**src/rtl/enqueue_agent_pkg.sv**
```systemverilog
// Shared constants, FSM state type and SUME dst_port decode for the enqueue agent.
package enqueue_agent_pkg;

  localparam int unsigned NUM_PORTS      = 5;
  localparam int unsigned DST_POS        = 24;
  localparam int unsigned PIFO_VALID_POS = 36;
  localparam int unsigned TUSER_W        = 128;

  typedef enum logic [0:0] {
    SOP,
    IN_PKT
  } state_e;

  // Even dst bits select MAC ports 0..3; any odd bit targets the DMA/CPU port.
  function automatic logic [NUM_PORTS-1:0] dst_to_mask(input logic [7:0] dst);
    return {dst[1] | dst[3] | dst[5] | dst[7], dst[6], dst[4], dst[2], dst[0]};
  endfunction

endpackage

```
**src/rtl/enqueue_agent_if.sv**
```systemverilog
// AXI-Stream side channel plus per-port buffer/PIFO control seen by the enqueue agent.
interface enqueue_agent_if;
  import enqueue_agent_pkg::*;

  logic                 s_axis_tvalid;
  logic                 s_axis_tready;
  logic [TUSER_W-1:0]   s_axis_tuser;
  logic                 s_axis_tlast;
  logic [NUM_PORTS-1:0] s_axis_buffer_almost_full;
  logic [NUM_PORTS-1:0] m_axis_ctl_pifo_in_en;
  logic [NUM_PORTS-1:0] m_axis_ctl_buffer_wr_en;

  modport slave (
    input  s_axis_tvalid,
    output s_axis_tready,
    input  s_axis_tuser,
    input  s_axis_tlast,
    input  s_axis_buffer_almost_full,
    output m_axis_ctl_pifo_in_en,
    output m_axis_ctl_buffer_wr_en
  );

  modport master (
    output s_axis_tvalid,
    input  s_axis_tready,
    output s_axis_tuser,
    output s_axis_tlast,
    output s_axis_buffer_almost_full,
    input  m_axis_ctl_pifo_in_en,
    input  m_axis_ctl_buffer_wr_en
  );

endinterface

```
**src/rtl/enqueue_agent.sv**
```systemverilog
// Admission control: decides per-packet destinations on the first beat, then drives
// per-beat buffer write enables and a single PIFO insert pulse per admitted packet.
module enqueue_agent
  import enqueue_agent_pkg::*;
(
  input  logic          axis_aclk,
  input  logic          axis_resetn,
  enqueue_agent_if.slave axis
);

  state_e               state_q, state_d;
  logic [NUM_PORTS-1:0] admit_q, admit_d;
  logic [NUM_PORTS-1:0] wr_en_q, wr_en_d;
  logic [NUM_PORTS-1:0] pifo_q, pifo_d;
  logic [NUM_PORTS-1:0] dst_mask;
  logic [NUM_PORTS-1:0] admit_first;
  logic                 accept;
  logic                 sop;

  // No backpressure: ready simply tracks reset.
  assign axis.s_axis_tready = axis_resetn;
  assign accept             = axis.s_axis_tvalid & axis_resetn;
  assign sop                = (state_q == SOP);

  assign dst_mask    = dst_to_mask(axis.s_axis_tuser[DST_POS +: 8]);
  assign admit_first = dst_mask & ~axis.s_axis_buffer_almost_full;

  // Remaining tuser bits (including the reserved PIFO valid flag) are not consumed yet.
  logic unused_tuser;
  assign unused_tuser = ^{axis.s_axis_tuser[TUSER_W-1:DST_POS+8],
                          axis.s_axis_tuser[DST_POS-1:0],
                          axis.s_axis_tuser[PIFO_VALID_POS]};

  always_ff @(posedge axis_aclk) begin
    if (!axis_resetn) begin
      state_q <= SOP;
    end else begin
      state_q <= state_d;
    end
  end

  always_comb begin
    state_d = state_q;
    if (accept) begin
      unique case (state_q)
        SOP:     if (!axis.s_axis_tlast) state_d = IN_PKT;
        IN_PKT:  if (axis.s_axis_tlast)  state_d = SOP;
        default: state_d = SOP;
      endcase
    end
  end

  always_comb begin
    admit_d = admit_q;
    wr_en_d = '0;
    pifo_d  = '0;
    if (accept) begin
      if (sop) begin
        admit_d = admit_first;
        wr_en_d = admit_first;
        pifo_d  = admit_first;
      end else begin
        wr_en_d = admit_q;
      end
    end
  end

  always_ff @(posedge axis_aclk) begin
    if (!axis_resetn) begin
      admit_q <= '0;
      wr_en_q <= '0;
      pifo_q  <= '0;
    end else begin
      admit_q <= admit_d;
      wr_en_q <= wr_en_d;
      pifo_q  <= pifo_d;
    end
  end

  assign axis.m_axis_ctl_buffer_wr_en = wr_en_q;
  assign axis.m_axis_ctl_pifo_in_en   = pifo_q;

endmodule

```
**src/flat_wrapper.sv**
```systemverilog
// flat-port wrapper written by rule: the top's interface ports become plain ports
module enqueue_agent_flat import enqueue_agent_pkg::*;
  (axis_aclk, axis_resetn, axis_s_axis_tvalid, axis_s_axis_tready, axis_s_axis_tuser, axis_s_axis_tlast, axis_s_axis_buffer_almost_full, axis_m_axis_ctl_pifo_in_en, axis_m_axis_ctl_buffer_wr_en);
  enqueue_agent_if axis_i ();
  input  logic axis_aclk;
  input  logic axis_resetn;
  input wire logic [$bits(axis_i.s_axis_tvalid)-1:0] axis_s_axis_tvalid;
  output wire logic [$bits(axis_i.s_axis_tready)-1:0] axis_s_axis_tready;
  input wire logic [$bits(axis_i.s_axis_tuser)-1:0] axis_s_axis_tuser;
  input wire logic [$bits(axis_i.s_axis_tlast)-1:0] axis_s_axis_tlast;
  input wire logic [$bits(axis_i.s_axis_buffer_almost_full)-1:0] axis_s_axis_buffer_almost_full;
  output wire logic [$bits(axis_i.m_axis_ctl_pifo_in_en)-1:0] axis_m_axis_ctl_pifo_in_en;
  output wire logic [$bits(axis_i.m_axis_ctl_buffer_wr_en)-1:0] axis_m_axis_ctl_buffer_wr_en;
  assign axis_i.s_axis_tvalid = axis_s_axis_tvalid;
  assign axis_s_axis_tready = axis_i.s_axis_tready;
  assign axis_i.s_axis_tuser = axis_s_axis_tuser;
  assign axis_i.s_axis_tlast = axis_s_axis_tlast;
  assign axis_i.s_axis_buffer_almost_full = axis_s_axis_buffer_almost_full;
  assign axis_m_axis_ctl_pifo_in_en = axis_i.m_axis_ctl_pifo_in_en;
  assign axis_m_axis_ctl_buffer_wr_en = axis_i.m_axis_ctl_buffer_wr_en;
  enqueue_agent u_core (.axis_aclk(axis_aclk), .axis_resetn(axis_resetn), .axis(axis_i));
endmodule
```
**config.mk**
```make
export PLATFORM = ihp-sg13g2
export DESIGN_NAME = enqueue_agent_flat
export DESIGN_NICKNAME = d
export VERILOG_FILES = /design/src/rtl/enqueue_agent_pkg.sv /design/src/rtl/enqueue_agent_if.sv /design/src/rtl/enqueue_agent.sv /design/src/flat_wrapper.sv
export SDC_FILE = /design/constraint.sdc
export NUM_CORES = 1
export LEC_CHECK = 0
export ABC_AREA = 1
export BUFFER_PORTS_ARGS = -buffer_cell sg13g2_buf_2
export CAP_MARGIN = 20
export CORE_MARGIN = 24
export CORE_UTILIZATION = 28
export DETAILED_ROUTE_END_ITERATION = 8
export PLACE_DENSITY = 0.85
export SLEW_MARGIN = 20
export SYNTH_ARGS = -nofsm -noshare
export SYNTH_HDL_FRONTEND = slang
export SYNTH_SLANG_ARGS = --single-unit
```
**constraint.sdc**
```tcl
create_clock -name axis_aclk -period 1.25 [get_ports axis_aclk]
set_input_delay 0.25 -clock axis_aclk [delete_from_list [all_inputs] [get_ports axis_aclk]]
set_output_delay 0.25 -clock axis_aclk [all_outputs]
set_load 0.03 [all_outputs]
```
* Word-level counts from Yosys, hierarchy flattened
Cells that the tools add are included.
** Storage, ports and cells
- Register bits after elaboration :: 16
- Logic and storage cells :: 16
** Cells by class
- Mux-type cells :: 2
- Bitwise operators :: 8
- Reductions and logical operators :: 2
** Operator list (count)
- 5-bit bitwise AND :: 1
- 5-bit two-way mux :: 1
- 5-bit NOT :: 1
- 1-bit OR :: 3
- 3-bit OR reduction :: 1
- 1-bit NOT :: 2
- 2-bit AND reduction :: 1
- 1-bit bitwise AND :: 1
- 1-bit two-way mux :: 1

* Depth between registers and ports, before layout
Gate-level depths: netlist of the first run.
- Word-level depth :: 5
- Depth in mapped cells :: 5
- Depth with buffers taken out :: 5

* Worst setup path before layout of the first run
OpenSTA, ideal clock, no wires.
- Path type :: input to register
- Start point :: input axis_s_axis_tvalid
- End point :: register u_core.admit_q[4]
- Arrival time :: 0.609 ns
- Required time :: 1.128 ns
- Path slack :: 0.519 ns
- Stages on the path :: 4
- Buffers on the path :: 0
- Cell sequence :: nand2_2 > nor2b_2 > nand3_1 > a21oi_2
** Between the ends
- Cells in the longest elaborated chain, start to end :: 1
** Ends and longest elaborated chain
- start: declaration :: line flat_wrapper.sv:7 : input wire logic [$bits(axis_i.s_axis_tvalid)-1:0] axis_s_axis_tvalid;
- 1-bit bitwise AND :: line enqueue_agent.sv:22 : assign accept = axis.s_axis_tvalid & axis_resetn;
- end signal: assignment :: line enqueue_agent.sv:74 : admit_q <= admit_d;
- end: declaration :: line enqueue_agent.sv:12 : logic [NUM_PORTS-1:0] admit_q, admit_d;
No other way between the ends.
A chain may end at the register's enable or synchronous reset.

* Worst setup path in the final report of the first run
- Start point :: register u_core.state_q
- End point :: register u_core.wr_en_q[1], in the netlist u_core.axis.m_axis_ctl_buffer_wr_en[1]
** Between the ends
- Cells in the longest elaborated chain, start to end :: 1
** Ends and longest elaborated chain
- start: declaration :: line enqueue_agent.sv:11 : state_e state_q, state_d;
- start signal: assignment :: line enqueue_agent.sv:38 : state_q <= state_d;
- 5-bit two-way mux :: line enqueue_agent.sv:58 : if (sop) begin
- end signal: assignment :: line enqueue_agent.sv:75 : wr_en_q <= wr_en_d;
- end: declaration :: line enqueue_agent.sv:13 : logic [NUM_PORTS-1:0] wr_en_q, wr_en_d;
No other way between the ends.

==> reports/results.txt, run 1 <==
status -> finished, final reports clean
DR WL Metal3 -> 866 um
leak pwr -> 0.1481 uW
die area -> 12590 um2
Port Buffers -> 27
routed len/inst -> 19.89 um
# Taps -> 0
Worst-path clk slew -> 40 ps
Synth Instances -> 65
synth top area cells -> dfrbpq_1 (68%), inv_1 (8.0%), nand3_1 (4.7%)
Worst setup EP type -> flip-flop
Worst-Skew Late Latency -> 170 ps
Overall Power -> 953.6 uW
CTS sink count -> 16
fin util -> 0.4004
slowest cell delay on critical path -> 210 ps
WHS -> 256.7 ps
final setup fails -> 0
buffers inserted during post-CTS setup optimization -> 0
Worst-Margin Slew -> 237.2 ps
Initial Util -> 0.2989
Mapped Avg Cell Area -> 17.75 um2
YS warnings -> 1
gr usage total -> 0.02606
Mapped Area -> 1154 um2
die height -> 112.2 um
RD Place Congestion -> 0.4996
capturing point of the worst reg2reg path -> u_core.axis.m_axis_ctl_buffer_wr_en[1]$_SDFF_PN0_
Critical Path RT -> 1280 ps
crit path cell chain -> inv_2, nor2b_2, nand3_1, o21ai_1
crit path DAT -> 840 ps
fmax -> 1.235 GHz
Routed WL -> 2.208 mm
r2r worst-path depth -> 4
final hold vios -> 0
relative slew slack -> 0.9054
CTS tree -> built
RSZ-0062 raised after global routing -> no
top sig layer -> Metal4
ant diodes -> 0
hold path depth -> 3
vias in the first global route -> 465
post-synthesis register bit count -> 16
Layout Nets -> 250
antenna violations before repair -> 0
CP endpoint -> u_core.axis.m_axis_ctl_buffer_wr_en[1]$_SDFF_PN0_
minimum clock period -> 809.9 ps
CTS Buf Count -> 5
cts repair resizes -> 0
Register-to-Register Setup Slack -> 440 ps
pwr dens -> 616.9 nW/um2
grt ovf -> 0
ratio of cells with drive above 1 in the final layout -> 0.3243
area delta synth->final -> 33.96%
CP Class -> reg2reg
global-route wire length before repair -> 3.225 mm
deepest clock path buffer count -> 2
Worst Skew -> 1.492 ps
drt initial violations -> 53
final instance area -> 1546 um2
TritonRoute pass-1 iters -> 4
CTS Root Cell -> buf_2
Peak VDD IR -> 2.480 mV
drt drc -> 0
post-synth top area share -> 0.6792
CTS H-Tree Depth -> 2
r2r startpoint -> u_core.state_q$_SDFFE_PN0P_
Fin Setup TNS -> 0 ps
Netlist cell types -> 13
WL Metal2 -> 1.329 mm
row cnt -> 16
Seq/Total Area, Yosys -> 0.6792
fin crit share -> 0.6479
crit path launch -> u_core.state_q$_SDFFE_PN0P_
Max Slew Vio Count -> 0
io pins -> 148
area leader, netlist -> dfrbpq_1
WL Metal4 -> 13 um
Area after DPL -> 1501 um2
CORE AREA -> 3861 um2
# hold bufs at CTS -> 0
HPWL after DPL -> 1.871 mm
Die Span X -> 112.2 um
Antenna Nets Post-Route -> 0
max-cap violations -> 0
DR vias -> 478
largest net degree at the start of global routing -> 7
Max FO, Critical Path -> 6
critical path startpoint category -> flip-flop
drt via density -> 4.306
Worst Hold Class -> in2reg
layout filler cell count -> 258
max-fanout violation count -> 0
crit path max-delay cell type -> dfrbpq_1
## cells in the mapped netlist
cell type	n
nand2_2	1
buf_1	1
o21ai_1	5
nor2b_2	1
nand3_1	6
dfrbpq_1	16
inv_2	1
a21oi_2	1
nand2_1	6
inv_1	17
nor2_1	4
tiehi	1
a21oi_1	5
## worst max-delay path: cells and delay by family, from the launching register on
kind | cells | cell delay [ps]
buffers and inverters | 1 | 30
AND/OR/NAND/NOR | 2 | 350
AO/OA/AOI/OAI | 1 | 80
flip-flops | 1 | 210
## metal layers
metal | up-vias | global-route usage
Metal4 | 0 | 0
Metal3 | 6 | 0.03885
Metal2 | 187 | 0.06906
Metal5 | - | 0
Metal1 | 285 | -
## stage by stage
stage / instances / setup WS, ps
3_3_place_gp: 106 / 338.0
5_1_grt: 111 / 324.4
6_report: 111 / 440.1
2_1_floorplan: 80 / 519.2
3_5_place_dp: 106 / 309.8
4_1_cts: 111 / 426.9
## how the worst min path moves through the flow
stage	from	end
after floorplan	u_core.admit_q[0]$_SDFFE_PN0P_	u_core.axis.m_axis_ctl_buffer_wr_en[0]$_SDFF_PN0_
after global placement	u_core.admit_q[3]$_SDFFE_PN0P_	u_core.axis.m_axis_ctl_buffer_wr_en[3]$_SDFF_PN0_
after detailed placement	u_core.admit_q[2]$_SDFFE_PN0P_	u_core.axis.m_axis_ctl_buffer_wr_en[2]$_SDFF_PN0_
after CTS	axis_s_axis_tuser[28]	u_core.axis.m_axis_ctl_pifo_in_en[2]$_SDFF_PP0_
after global routing	axis_s_axis_tuser[26]	u_core.axis.m_axis_ctl_pifo_in_en[1]$_SDFF_PP0_
final	axis_s_axis_tuser[28]	u_core.axis.m_axis_ctl_pifo_in_en[2]$_SDFF_PP0_
## sequential cells by signal, indices dropped and copies added, names as in the netlist
signal and flops:
u_core.axis.m_axis_ctl_pifo_in_en 5, u_core.admit_q 5, u_core.state_q 1, u_core.axis.m_axis_ctl_buffer_wr_en 5
## cell families after synthesis
kind of cell,after synthesis,share of synthesized area
flops,16,0.6792
other cells,1,0.006289
compound gates,11,0.09119
simple gates,18,0.1305
buf+inv,19,0.09277
## cell type report
type / instances / area, um2 / share of cell area
Inverter: 18 / 99.79 / 0.06455
Clock buffer: 5 / 45.36 / 0.02934
Multi-Input combinational cell: 29 / 255.8 / 0.1655
Timing Repair Buffer: 27 / 244.9 / 0.1585
Tie cell: 16 / 116.1 / 0.07512
Sequential cell: 16 / 783.8 / 0.5070
## placed cells by master, fill, tap and decap left out, drive strengths merged
master  netlist  final
a21oi         6      6
buf           1     32
dfrbpq       16     16
inv          18     18
nand2         7      7
nand3         6      6
nor2          4      4
nor2b         1      1
o21ai         5      5
tiehi         1     16
## report_power, final
group          internal (uW)  switching (uW)  total (uW)
Clock                   78.8            99.1         178
Combinational           25.4            37.4        62.8
Sequential               709            3.38         713
Total                    814             140         954
Power figures use the tool's default switching activity.
==> run 2: changes to the inputs <==
--- a/config.mk
+++ b/config.mk
@@ -9,9 +9,9 @@
 export BUFFER_PORTS_ARGS = -buffer_cell sg13g2_buf_2
 export CAP_MARGIN = 20
 export CORE_MARGIN = 24
-export CORE_UTILIZATION = 28
+export CORE_UTILIZATION = 26
 export DETAILED_ROUTE_END_ITERATION = 8
-export PLACE_DENSITY = 0.85
+export PLACE_DENSITY = 0.8
 export SLEW_MARGIN = 20
 export SYNTH_ARGS = -nofsm -noshare
 export SYNTH_HDL_FRONTEND = slang
==> constraint.sdc (replaced) <==
create_clock -name axis_aclk -period 0.8 [get_ports axis_aclk]
set_input_delay 0.16 -clock axis_aclk [delete_from_list [all_inputs] [get_ports axis_aclk]]
set_output_delay 0.16 -clock axis_aclk [all_outputs]
set_load 0.03 [all_outputs]
==> run 2 against run 1 <==
Global-route usage hardly changed. Cell count is 5.4% higher. Routed wire length hardly changed. Worst setup slack worse by 410 ps. Critical path depth is 2 higher. Sequential share of layout area is 1.4 points lower. Sequential cell count stayed put. Critical endpoint is now u_core.admit_q[3]$_SDFFE_PN0P_. Largest cell class unchanged.
==> reports/results.txt, run 2 (synthesized netlist as in run 1, its figures left out) <==
status -> finished, final reports clean
Worst-Skew Late Latency -> 170 ps
WHS -> 164.7 ps
Worst Hold Class -> in2reg
CTS Buf Count -> 5
fmax -> 1.296 GHz
HPWL after DPL -> 1.868 mm
r2r startpoint -> u_core.state_q$_SDFFE_PN0P_
deepest clock path buffer count -> 2
max-cap violations -> 0
Worst Skew -> 4.283 ps
die area -> 13140 um2
RSZ-0062 raised after global routing -> yes
Worst setup EP type -> flip-flop
commonest non-fill, non-tap cell in the layout -> buf_2
RD Place Congestion -> 0.5176
drt via density -> 4.274
Peak VDD IR -> 3.574 mV
DR vias -> 500
antenna violations before repair -> 0
row cnt -> 16
pre-CTS WS -> -47.38 ps
CTS Root Cell -> buf_2
Max FO, Critical Path -> 6
Layout Nets -> 256
layout filler cell count -> 273
grt ovf -> 0
Worst-Margin Slew -> 158.1 ps
leak pwr -> 0.1536 uW
ant diodes -> 0
most frequent cells in the layout -> buf_2 (32), inv_1 (16), tiehi (16)
CORE AREA -> 4006 um2
pwr dens -> 939.6 nW/um2
drt drc -> 0
CP Class -> reg2reg
max-fanout violation count -> 0
r2r worst-path depth -> 6
Overall Power -> 1497 uW
GRT Metal4 Usage -> 0
Metal3 usage -> 0.04518
CTS tree -> built
gr usage total -> 0.02626
TritonRoute pass-1 iters -> 4
Worst-path clk slew -> 40 ps
relative slew slack -> 0.9369
ratio of cells with drive above 1 in the final layout -> 0.3248
io pins -> 148
GRT busiest layer -> Metal2
# Taps -> 0
final hold vios -> 0
Port Buffers -> 27
Metal2 Usage GRT -> 0.06167
minimum clock period -> 771.9 ps
fin crit share -> 0.9648
CTS sink count -> 16
Die Span X -> 114.6 um
Register-to-Register Setup Slack -> 30 ps
Routed WL -> 2.210 mm
crit path DAT -> 820 ps
hold path startpoint -> axis_s_axis_tuser[30]
Max Slew Vio Count -> 0
critical path startpoint category -> flip-flop
area delta synth->final -> 38.05%
die height -> 114.6 um
setup ws final -> 28.14 ps
vias in the first global route -> 558
routed len/inst -> 18.89 um
drt initial violations -> 5
Critical Path RT -> 850 ps
largest net degree at the start of global routing -> 7
Initial Util -> 0.2880
global-route wire length before repair -> 3.420 mm
Antenna Nets Post-Route -> 0
Worst Hold Path EP -> u_core.axis.m_axis_ctl_pifo_in_en[3]$_SDFF_PP0_
capturing point of the worst reg2reg path -> u_core.admit_q[3]$_SDFFE_PN0P_
hold path depth -> 3
final setup fails -> 0
CTS H-Tree Depth -> 2
[run 2: report_power, final]
group | switching (uW) | internal (uW) | total, uW
combinational | 61.0 | 43.6 | 105
sequential | 4.99 | 1110 | 1110
clock | 155 | 123 | 278
[run 2: metal layers]
metal   part of all wire  wire length [um]
Metal4             0.019                42
Metal3              0.48              1071
Metal5                 0                 0
Metal2              0.50              1096
[run 2: area by class of cell]
cell class	count	area, um2	area share
inverter	18	101.6	0.06378
timing repair buffer	33	288.5	0.1811
sequential	16	785.6	0.4932
clock buffer	5	45.36	0.02847
tie	16	116.1	0.07289
multi-input combinational	29	255.8	0.1606
[run 2: stage by stage]
step | cells | setup TNS (ps) | util | instance area (um2)
detailed placement | 110 | -233.8 | 0.3818 | 1530
floorplan | 80 | 0 | - | 1263
CTS | 116 | -39.25 | 0.3954 | 1584
global route | 117 | -271.6 | 0.3976 | 1593
global placement | 110 | 0 | 0.3818 | 1530
finish | 117 | 0 | 0.3976 | 1593
[run 2: worst max-delay path by stage]
| stage | start | endpoint | slack [ps] | depth (start not counted) |
|---|---|---|---|---|
| after floorplan | u_core.state_q$_SDFFE_PN0P_ | u_core.admit_q[4]$_SDFFE_PN0P_ | 130 | 4 |
| after global placement | axis_s_axis_tvalid | u_core.admit_q[4]$_SDFFE_PN0P_ | 7 | 5 |
| after detailed placement | axis_s_axis_tvalid | u_core.axis.m_axis_ctl_buffer_wr_en[4]$_SDFF_PN0_ | -50 | 5 |
| after CTS | u_core.state_q$_SDFFE_PN0P_ | u_core.axis.m_axis_ctl_buffer_wr_en[4]$_SDFF_PN0_ | -20 | 4 |
| after global routing | u_core.state_q$_SDFFE_PN0P_ | u_core.admit_q[0]$_SDFFE_PN0P_ | -60 | 4 |
| final | u_core.state_q$_SDFFE_PN0P_ | u_core.admit_q[3]$_SDFFE_PN0P_ | 30 | 6 |
[run 2: worst max-delay path, cell delays in order, from the launching register on]
cell and delay, ps:
dfrbpq_2 190, inv_2 30, nor2b_2 170, buf_1 110
inv_2 50, nand2_1 40, a21oi_1 60
[run 2: timing repair]
item | in CTS | in global routing
resized for setup | 1 | 1
pin swaps | 1 | 1
hold buffers | 0 | 0
setup endpoints to repair | 9 | 12
setup buffers | 1 | 1
gates cloned | 0 | 0
